## src/rtl/stack_pgm_loader.sv

```systemverilog
// Program-memory writer for the stack CPU: byte stream -> validated 16-bit words.
// Optional trailing XOR checksum byte when LOADER_CHECKSUM_EN is defined.
module stack_pgm_loader #(
    parameter int INSTR_WIDTH    = 16,
    parameter int PGRM_MEM_DEPTH = 256,
    parameter int PC_WIDTH       = $clog2(PGRM_MEM_DEPTH)
) (
    input  logic                   clk,
    input  logic                   rst_n,
    input  logic                   start,
    input  logic [7:0]             byte_in,
    input  logic                   byte_valid,
    output logic                   byte_ready,
    output logic                   mem_we,
    output logic [PC_WIDTH-1:0]    mem_addr,
    output logic [INSTR_WIDTH-1:0] mem_wdata,
    output logic                   cpu_run,
    output logic                   busy,
    output logic                   done,
    output logic                   err,
    output logic [PC_WIDTH:0]      instr_count
);

    typedef enum logic [3:0] {
        S_IDLE     = 4'd0,
        S_LEN_HI   = 4'd1,
        S_LEN_LO   = 4'd2,
        S_INSTR_HI = 4'd3,
        S_INSTR_LO = 4'd4,
        S_WRITE    = 4'd5,
        S_DONE     = 4'd6,
        S_ERROR    = 4'd7
`ifdef LOADER_CHECKSUM_EN
        , S_CHECK  = 4'd8
`endif
    } state_t;

    // Highest legal opcode is INVERT; anything above aborts the load.
    localparam logic [4:0]  OP_MAX  = 5'b01000;
    localparam logic [16:0] DEPTH_W = 17'(PGRM_MEM_DEPTH);

    state_t                   state_r, state_s;
    logic [7:0]               len_hi_r, hi_r;
    logic [15:0]              len_r;
    logic [PC_WIDTH-1:0]      addr_r, mem_addr_r;
    logic [PC_WIDTH:0]        count_r, count_inc_s;
    logic [INSTR_WIDTH-1:0]   mem_wdata_r;
    logic                     byte_ready_r, mem_we_r, cpu_run_r, busy_r, done_r, err_r;
    logic                     ready_s, we_s, run_s, busy_s, done_s, err_s;
    logic                     xfer_s, start_ok_s, last_s;
    logic [15:0]              len_s, word_s;
`ifdef LOADER_CHECKSUM_EN
    logic [7:0]               csum_r;

    function automatic logic [7:0] csum_next(input logic [7:0] acc, input logic [7:0] b);
        return acc ^ b;
    endfunction
`endif

    assign xfer_s      = byte_valid & byte_ready_r;
    assign start_ok_s  = start & ((state_r == S_IDLE) | (state_r == S_DONE) | (state_r == S_ERROR));
    assign len_s       = {len_hi_r, byte_in};
    assign word_s      = {hi_r, byte_in};
    assign count_inc_s = count_r + (PC_WIDTH+1)'(1);
    assign last_s      = (16'(count_inc_s) == len_r);

    // State register
    always_ff @(posedge clk or negedge rst_n) begin
        if (!rst_n) begin
            state_r <= S_IDLE;
        end else begin
            state_r <= state_s;
        end
    end

    // Next-state logic
    always_comb begin
        state_s = state_r;
        case (state_r)
            S_IDLE, S_DONE, S_ERROR: begin
                if (start_ok_s) state_s = S_LEN_HI;
                else            state_s = state_r;
            end
            S_LEN_HI: begin
                if (xfer_s) state_s = S_LEN_LO;
                else        state_s = state_r;
            end
            S_LEN_LO: begin
                if (!xfer_s)                                   state_s = state_r;
                else if ((len_s == 16'd0) || ({1'b0, len_s} > DEPTH_W)) state_s = S_ERROR;
                else                                           state_s = S_INSTR_HI;
            end
            S_INSTR_HI: begin
                if (xfer_s) state_s = S_INSTR_LO;
                else        state_s = state_r;
            end
            S_INSTR_LO: begin
                if (!xfer_s)                   state_s = state_r;
                else if (word_s[15:11] > OP_MAX) state_s = S_ERROR;
                else                           state_s = S_WRITE;
            end
            S_WRITE: begin
`ifdef LOADER_CHECKSUM_EN
                if (last_s) state_s = S_CHECK;
`else
                if (last_s) state_s = S_DONE;
`endif
                else        state_s = S_INSTR_HI;
            end
`ifdef LOADER_CHECKSUM_EN
            S_CHECK: begin
                if (!xfer_s)                 state_s = state_r;
                else if (byte_in == csum_r)  state_s = S_DONE;
                else                         state_s = S_ERROR;
            end
`endif
            default: state_s = S_IDLE;
        endcase
    end

    // Output decode from the next state, so the registered outputs track state_r
    always_comb begin
        ready_s = 1'b0;
        we_s    = 1'b0;
        run_s   = 1'b0;
        busy_s  = 1'b0;
        done_s  = 1'b0;
        err_s   = 1'b0;
        case (state_s)
            S_LEN_HI, S_LEN_LO, S_INSTR_HI, S_INSTR_LO: begin
                ready_s = 1'b1;
                busy_s  = 1'b1;
            end
`ifdef LOADER_CHECKSUM_EN
            S_CHECK: begin
                ready_s = 1'b1;
                busy_s  = 1'b1;
            end
`endif
            S_WRITE: begin
                we_s   = 1'b1;
                busy_s = 1'b1;
            end
            S_DONE: begin
                done_s = 1'b1;
                run_s  = 1'b1;
            end
            S_ERROR: begin
                err_s = 1'b1;
            end
            default: begin
                ready_s = 1'b0;
            end
        endcase
    end

    // Output registers
    always_ff @(posedge clk or negedge rst_n) begin
        if (!rst_n) begin
            byte_ready_r <= 1'b0;
            mem_we_r     <= 1'b0;
            cpu_run_r    <= 1'b0;
            busy_r       <= 1'b0;
            done_r       <= 1'b0;
            err_r        <= 1'b0;
        end else begin
            byte_ready_r <= ready_s;
            mem_we_r     <= we_s;
            cpu_run_r    <= run_s;
            busy_r       <= busy_s;
            done_r       <= done_s;
            err_r        <= err_s;
        end
    end

    // Length, holding byte, address/count and write-port datapath
    always_ff @(posedge clk or negedge rst_n) begin
        if (!rst_n) begin
            len_hi_r    <= 8'd0;
            len_r       <= 16'd0;
            hi_r        <= 8'd0;
            addr_r      <= {PC_WIDTH{1'b0}};
            count_r     <= {(PC_WIDTH+1){1'b0}};
            mem_addr_r  <= {PC_WIDTH{1'b0}};
            mem_wdata_r <= {INSTR_WIDTH{1'b0}};
        end else begin
            if (start_ok_s) begin
                addr_r  <= {PC_WIDTH{1'b0}};
                count_r <= {(PC_WIDTH+1){1'b0}};
            end else if (state_r == S_WRITE) begin
                addr_r  <= addr_r + PC_WIDTH'(1);
                count_r <= count_inc_s;
            end
            if (xfer_s && (state_r == S_LEN_HI))   len_hi_r <= byte_in;
            if (xfer_s && (state_r == S_LEN_LO))   len_r    <= len_s;
            if (xfer_s && (state_r == S_INSTR_HI)) hi_r     <= byte_in;
            if ((state_r == S_INSTR_LO) && (state_s == S_WRITE)) begin
                mem_addr_r  <= addr_r;
                mem_wdata_r <= word_s;
            end
        end
    end

`ifdef LOADER_CHECKSUM_EN
    // Running XOR of every streamed byte ahead of the checksum byte
    always_ff @(posedge clk or negedge rst_n) begin
        if (!rst_n) begin
            csum_r <= 8'd0;
        end else if (start_ok_s) begin
            csum_r <= 8'd0;
        end else if (xfer_s && (state_r != S_CHECK)) begin
            csum_r <= csum_next(csum_r, byte_in);
        end
    end
`endif

    assign byte_ready  = byte_ready_r;
    assign mem_we      = mem_we_r;
    assign mem_addr    = mem_addr_r;
    assign mem_wdata   = mem_wdata_r;
    assign cpu_run     = cpu_run_r;
    assign busy        = busy_r;
    assign done        = done_r;
    assign err         = err_r;
    assign instr_count = count_r;

endmodule
```

## config.mk

```make
export PLATFORM = asap7
export DESIGN_NAME = stack_pgm_loader
export DESIGN_NICKNAME = d
export VERILOG_FILES = /design/src/rtl/stack_pgm_loader.sv
export SDC_FILE = /design/constraint.sdc
export NUM_CORES = 1
export LEC_CHECK = 0
export BUFFER_PORTS_ARGS = -buffer_cell BUFx3_ASAP7_75t_R
export CAP_MARGIN = 20
export CORE_UTILIZATION = 35
export CORNER = TC
export CTS_CLUSTER_DIAMETER = 8
export CTS_CLUSTER_SIZE = 10
export DETAILED_ROUTE_END_ITERATION = 6
export PLACE_DENSITY = 0.61
export SLEW_MARGIN = 15
export SYNTH_ARGS = -nofsm -noshare
export SYNTH_HDL_FRONTEND = slang
export SYNTH_SLANG_ARGS = --single-unit
```

## constraint.sdc

```tcl
# times in ps, capacitances in fF
create_clock -name clk -period 780 [get_ports clk]
set_input_delay 117 -clock clk [delete_from_list [all_inputs] [get_ports clk]]
set_output_delay 117 -clock clk [all_outputs]
set_load 5 [all_outputs]
```

==> key figures, run 1 <==
Detailed routing
  • WL final: 1160 um
  • DRT iter0 DRCs: 90
  • Post-DR wirelength/cell: 1.88 um
  • Drt drc: 0
  • Final ANT Viol Nets: 0
  • Drt pass-1 iters: 4
  • DR vias/cell: 6.39
  • Via count: 3956

Pwr
  • Switching Fraction: 39.8%
  • P per Cell Area: 8320 nW/um^2
  • Combinational fraction of design power: 47.4%
  • Seq pwr share: 37.9%
  • Peak VDD IR: 1690 uV
  • Clk network pwr share: 14.7%
  • Switching pwr: 238 uW
  • Leak Pwr: 0.0507 uW
  • Int Pwr: 361 uW

Layout
  • Final nets: 530
  • Diodes inserted: 0
  • Final Cell Area: 72.1 sq um
  • Layout cell share with drive strength beyond 1: 31.9%
  • Area grow syn2layout: 18.4%
  • Fin cells: 619

Clocking
  • Skew-Pair Late Insertion Delay: 64 ps
  • CTS tree: done
  • Postcts setup bufs: 0
  • CTS H-tree lvls: 3
  • Clock Tree Root: BUFx4
  • Clk sink count: 81
  • TritonCTS Buffers: 9
  • CTS max path bufs: 2
  • CTS clk-pin slew, worst paths: 24 ps
  • # resized after CTS: 0
  • Hold_buf cts: 0

Worst setup path
  • Worst R2R End: mem_wdata[7]
  • Reg2reg path depth: 7
  • Kind of critical path: reg2reg
  • Critical Path RT: 826 ps
  • Worst-path fanout max: 25
  • Reg2reg setup slack: 292 ps
  • WP data arrival: 534 ps
  • Reg2reg start: instr_count[0]
  • Setup crit end kind: flip-flop
  • CP Launch Type: flip-flop

Logic synthesis
  • Top cell type's share of synthesized area: 50.5%
  • Primary FF master, synth: DFFASRHQNx1
  • Ys async rst share: 100%
  • Largest cells by area after synthesis: DFFASRHQNx1 50%, AND2x2 5.9%, AOI22x1 4.1%
  • Most frequent cells after synthesis: 81 x DFFASRHQNx1, 48 x INVx1, 41 x AND2x2
  • Syn_area_per_cell: 0.153 sq um
  • Most frequent cell after synthesis: DFFASRHQNx1
  • Cell Area, Synth: 60.9 sq um
  • Number of synthesized register bits: 81
  • Synthesis Warnings: 1
  • Post-synth top area cell: DFFASRHQNx1
  • Sequential share of the synthesized area: 50.5%
  • Synth unique cells: 34
  • Syn Inst Count: 397

STA
  • FMAX: 2.05 GHz
  • Tcrit/Tclk final: 62.6%
  • Slew HR: 20.0%
  • Setup TNS: 0 ps
  • Worst-Margin Slew: 256 ps
  • Final Hold Viols: 0
  • Post-route setup slack: 292 ps
  • Hold WS: 52.9 ps
  • RSZ-0062 raised after global routing: false
  • Endpoints failing setup: 0
  • Final Max Tran Viols: 0
  • Fin Clk Skew: 4.52 ps
  • Period minus WS final: 488 ps

Die
  • Starting density of the core: 35.8%
  • Die Ht: 15.2 um
  • Die X: 15.2 um
  • DIE AREA: 231 sq um
  • IO Pins: 51
  • Core outline area: 170 sq um
  • FP Rows: 48

Placement
  • Post-DP HPWL: 856 um
  • Post-place setup slack: 251 ps
  • GP Congestion: 0.549
  • Port-buffer cells: 50
  • Inst Count DP: 601
  • Placed inst area: 69.7 sq um

Run
  • # Max-Cap Violations: 0

Global route
  • Layer with the highest usage: M2
  • First-pass GRT wire length: 1830 um
  • Vias in the first global route: 3600
  • GRT M2 Usage: 15.1%
  • M3 usage: 12.0%
  • Total congestion overflow: 0
  • Largest net degree at the start of global routing: 39
  • Grt M4 use: 2.02%
  • Tot GR Track Use: 6.33%

Run status
  • Status: finished clean

Min path
  • Worst hold path type: in2async
[metrics by stage]
step	total power (uW)	util [%]
after global routing	621	42.4
final	599	42.4
after CTS	601	42.2
after detailed placement	514	41.0
after floorplan	472	-
after global placement	512	40.6
[worst max-delay path, cell delays in order (launching register included)]
cell and delay [ps]:
DFFASRHQNx1 87, OR3x1 62, OR3x1 54, XNOR2x1 30, AND5x1 28, AO21x1 29, NAND2x1 118, AO22x2 54
[final cells by class]
cell class	instances	area, sq um
well taps	96	2.80
flip-flops and latches	81	30.7
inverters	49	2.19
tie cells	81	3.54
multi-input cells	242	25.5
repair buffers	54	5.31
clock inverters	2	0.190
fillers	852	98.0
clock buffers	14	1.85
[placed cells by master, fill, tap and decap left out, drive strengths merged]
master     count
OAI21          9
XOR2           3
AO21          20
AO22           6
INV           51
AND4           8
OR2            7
DFFASRHQN     81
BUF           68
OA22           1
OR4            7
NAND3          2
AOI21         10
OR3            9
OA21          23
XNOR2         16
AND3          16
AND2          41
NOR2          12
NOR3           1
OA211          4
OR5            3
AND5           1
AOI22         17
TIEHI         81
NAND2         26
[routing by layer]
layer | up-vias | share of wire [%] | wire length (um)
M7 | - | 0 | 0
M6 | 0 | 0 | 0
M5 | 0 | 2.4 | 28
M4 | 36 | 8.5 | 99
M3 | 214 | 48 | 560
M2 | 2239 | 41 | 472
M1 | 1467 | - | -
[worst max-delay path by stage]
stage | slack (ps) | depth (start not counted) | end | start
2_1_floorplan | 376 | 10 | mem_addr[0] | byte_valid
3_3_place_gp | 255 | 8 | mem_wdata[4] | byte_in[5]
3_5_place_dp | 251 | 8 | mem_wdata[5] | byte_in[5]
4_1_cts | 267 | 7 | mem_wdata[7] | instr_count[0]
5_1_grt | 279 | 7 | mem_wdata[7] | instr_count[0]
6_report | 292 | 7 | mem_wdata[7] | instr_count[0]
[state kept, by name, summed over array words and instances (netlist names)]
| name | flops |
|---|---|
| mem_we | 1 |
| instr_count | 9 |
| mem_wdata | 16 |
| hi_r | 8 |
| len_r | 16 |
| done | 1 |
| mem_addr | 8 |
| state_r | 3 |
| addr_r | 8 |
| byte_ready | 1 |
| busy | 1 |
| err | 1 |
| len_hi_r | 8 |
[cell families (layout without fill, tap and decap cells)]
family | after synthesis | count (layout) | share of synthesized area (%)
AO/OA/AOI/OAI | 90 | 90 | 16.8
XOR/XNOR | 19 | 19 | 5.03
buffers and inverters | 73 | 119 | 7.62
flip-flops | 81 | 81 | 50.5
other | 1 | 81 | 0.0719
AND/OR/NAND/NOR | 133 | 133 | 20.0
[power by group through the flow]
stage	clock (uW)	combinational, uW	sequential [uW]
detailed placement	0	283	232
CTS	89.3	284	228
floorplan	0	253	219
finish	88.0	284	227
global route	93.0	297	231
global placement	0	281	231
No activity file was read; power rests on OpenSTA's default activity.
==> run 2: changes to the inputs <==
--- a/config.mk
+++ b/config.mk
@@ -12,7 +12,7 @@
 export CTS_CLUSTER_DIAMETER = 8
 export CTS_CLUSTER_SIZE = 10
 export DETAILED_ROUTE_END_ITERATION = 6
-export PLACE_DENSITY = 0.61
+export PLACE_DENSITY = 0.63
 export SLEW_MARGIN = 15
 export SYNTH_ARGS = -nofsm -noshare
 export SYNTH_HDL_FRONTEND = slang
==> constraint.sdc (replaced) <==
# times in ps, capacitances in fF
create_clock -name clk -period 435 [get_ports clk]
set_input_delay 65.25 -clock clk [delete_from_list [all_inputs] [get_ports clk]]
set_output_delay 65.25 -clock clk [all_outputs]
set_load 5 [all_outputs]
==> run 2 against run 1 <==
Global-route usage about the same. Wire length is 2.4% lower. Sequential share of layout area down 0.49 points. First-iteration DRC count down 30%. Critical endpoint is now mem_wdata[2]. Largest cell class unchanged. Largest power group unchanged.
==> key figures, run 2 (synthesis gave the netlist of run 1 again) <==
Clocking
  • CTS clk-pin slew, worst paths: 25 ps (about the same)
  • TritonCTS Buffers: 9 (unchanged)
  • CTS H-tree lvls: 3 (unchanged)
  • # resized after CTS: 0 (unchanged)
  • Skew-Pair Late Insertion Delay: 64 ps (about the same)
  • CTS tree: done
  • CTS max path bufs: 2 (unchanged)
  • Clock Tree Root: BUFx4
  • Clk sink count: 81 (unchanged)

Layout
  • Fin cells: 630 (+1.8%)
  • Diodes inserted: 0 (unchanged)
  • Multi-input gate area in the final layout: 25.5 sq um (unchanged)
  • Most frequent cells in the layout: 81 x DFFASRHQNx1, 81 x TIEHIx1, 58 x BUFx3
  • Final nets: 541 (+2.1%)
  • Storage cell area: 30.7 sq um (unchanged)
  • Area grow syn2layout: 19.8%
  • Layout cell share with drive strength beyond 1: 33.3% (+1.4 points)
  • # fillers: 878 (+3.1%)

Detailed routing
  • Post-DR wirelength/cell: 1.80 um (-4.1%)
  • Via count: 3952 (-0.10%)
  • Drt drc: 0 (unchanged)
  • WL final: 1130 um (-2.4%)
  • DRT iter0 DRCs: 63 (-30%)
  • Final ANT Viol Nets: 0 (unchanged)
  • Drt pass-1 iters: 3 (-1)
  • DR vias/cell: 6.27 (-1.8%)

Global route
  • Largest net degree at the start of global routing: 75 (+92%)
  • First-pass GRT wire length: 1850 um (+1.4%)
  • Tot GR Track Use: 6.29% (-0.040 points)
  • Vias in the first global route: 3653 (+1.5%)
  • Total congestion overflow: 0 (unchanged)

Pwr
  • P per Cell Area: 14800 nW/um^2 (+78%)
  • Int Pwr: 649 uW (+80%)
  • Seq pwr share: 37.6% (-0.3 points)
  • Clk network pwr share: 14.2% (-0.5 points)
  • Combinational fraction of design power: 48.2% (+0.8 points)
  • Leak Pwr: 0.0519 uW (+2.5%)
  • Switching Fraction: 39.7% (about the same)
  • Peak VDD IR: 3260 uV (+93%)
  • Switching pwr: 428 uW (+80%)

Worst setup path
  • Worst-path fanout max: 25 (unchanged)
  • Kind of critical path: reg2reg
  • Critical Path RT: 481 ps (-345 ps)
  • Setup crit end kind: flip-flop
  • WP data arrival: 467 ps (-67 ps)
  • CP Launch Type: flip-flop

STA
  • Final Hold Viols: 0 (unchanged)
  • Tcrit/Tclk final: 96.7% (+34 points)
  • Worst-Margin Slew: 129 ps (-127 ps)
  • Setup TNS: 0 ps (unchanged)
  • Fin Clk Skew: 4.45 ps (-0.0675 ps)
  • Post-route setup slack: 14.4 ps (-278 ps)
  • Final Max Tran Viols: 0 (unchanged)
  • RSZ-0062 raised after global routing: false
  • Endpoints failing setup: 0 (unchanged)
  • FMAX: 2.38 GHz (+16%)
  • Slew HR: 59.8% (+40 points)
  • Period minus WS final: 421 ps (-67.5 ps)

Die
  • FP Rows: 48 (unchanged)
  • Die X: 15.2 um (unchanged)
  • IO Pins: 51 (unchanged)
  • Core outline area: 170 sq um (unchanged)
  • DIE AREA: 231 sq um (unchanged)
  • Starting density of the core: 35.8% (unchanged)
  • Die Ht: 15.2 um (unchanged)

Min path
  • Worst hold path type: in2async

Placement
  • GP Congestion: 0.565 (+2.8%)
  • Port-buffer cells: 50 (unchanged)
  • Post-DP HPWL: 834 um (-2.6%)
  • Post-place setup slack: 27.5 ps (-224 ps)
  • Inst Count DP: 609 (+1.3%)

Run
  • # Max-Cap Violations: 0 (unchanged)

Run status
  • Status: finished clean
==> run 2: cell count changes in the layout (fill, tap and decap cells not counted), sizes merged <==
cell / delta
BUF: +11
==> run 2: routing by layer <==
layer	global-route usage [%]	wire [um]
M3	12.1	557
M4	2.24	83
M7	0	0
M2	15.0	472
M5	1.47	21
M6	0	0
==> run 2: repair_timing <==
| action | CTS | global route |
|---|---|---|
| hold endpoints to repair | 0 | 4 |
| hold buffers | 0 | 3 |
| setup endpoints to repair | 0 | 0 |
| setup buffers | 0 | 0 |
==> run 2: critical path: stages, from the launching register on <==
cell	delay, ps
DFFASRHQNx1	81
OR4x1	64
OR3x1	52
XNOR2x1	22
AND5x1	43
AO21x1	29
AO21x1	26
BUFx6f	28
AO22x1	38
==> run 2: worst paths after layout <==
path,startpoint,endpoint,slack (ps),cells past startpoint
min,rst_n,addr_r[5],18,3
min reg2reg,mem_addr[2],mem_addr[2],56,1
min in group clk,byte_in[4],len_r[4],24,2
max reg2reg,instr_count[3],mem_wdata[2],14,8
max in group asynchronous,rst_n,len_r[12],325,5
max,instr_count[3],mem_wdata[2],14,8
==> run 2: final cells by class <==
type                       count  share of cell area, %
clock buffer                  14                   2.40
clock inverter                 2                  0.280
inverter                      49                   3.00
multi-input combinational    242                   34.9
sequential                    81                   42.1
tap                           96                   3.84
tie                           81                   4.86
timing repair buffer          65                   8.54
==> run 2: metrics by stage <==
stage / utilization (%) / cell area (sq um) / hold slack (ps) / power (uW)
2_1_floorplan: - / 64.4 / 44.1 / 846
3_3_place_gp: 41.2 / 70.1 / 57.2 / 927
3_5_place_dp: 41.2 / 70.1 / 57.7 / 931
4_1_cts: 42.4 / 72.0 / 21.9 / 1080
5_1_grt: 42.9 / 72.9 / 14.6 / 1120
6_report: 42.9 / 72.9 / 18.0 / 1080
==> run 2: power by group through the flow <==
| stage | sequential [uW] | combinational [uW] | clock (uW) |
|---|---|---|---|
| final | 405 | 519 | 152 |
| after detailed placement | 413 | 518 | 0 |
| after global placement | 412 | 515 | 0 |
| after CTS | 407 | 520 | 154 |
| after floorplan | 393 | 453 | 0 |
| after global routing | 412 | 545 | 161 |
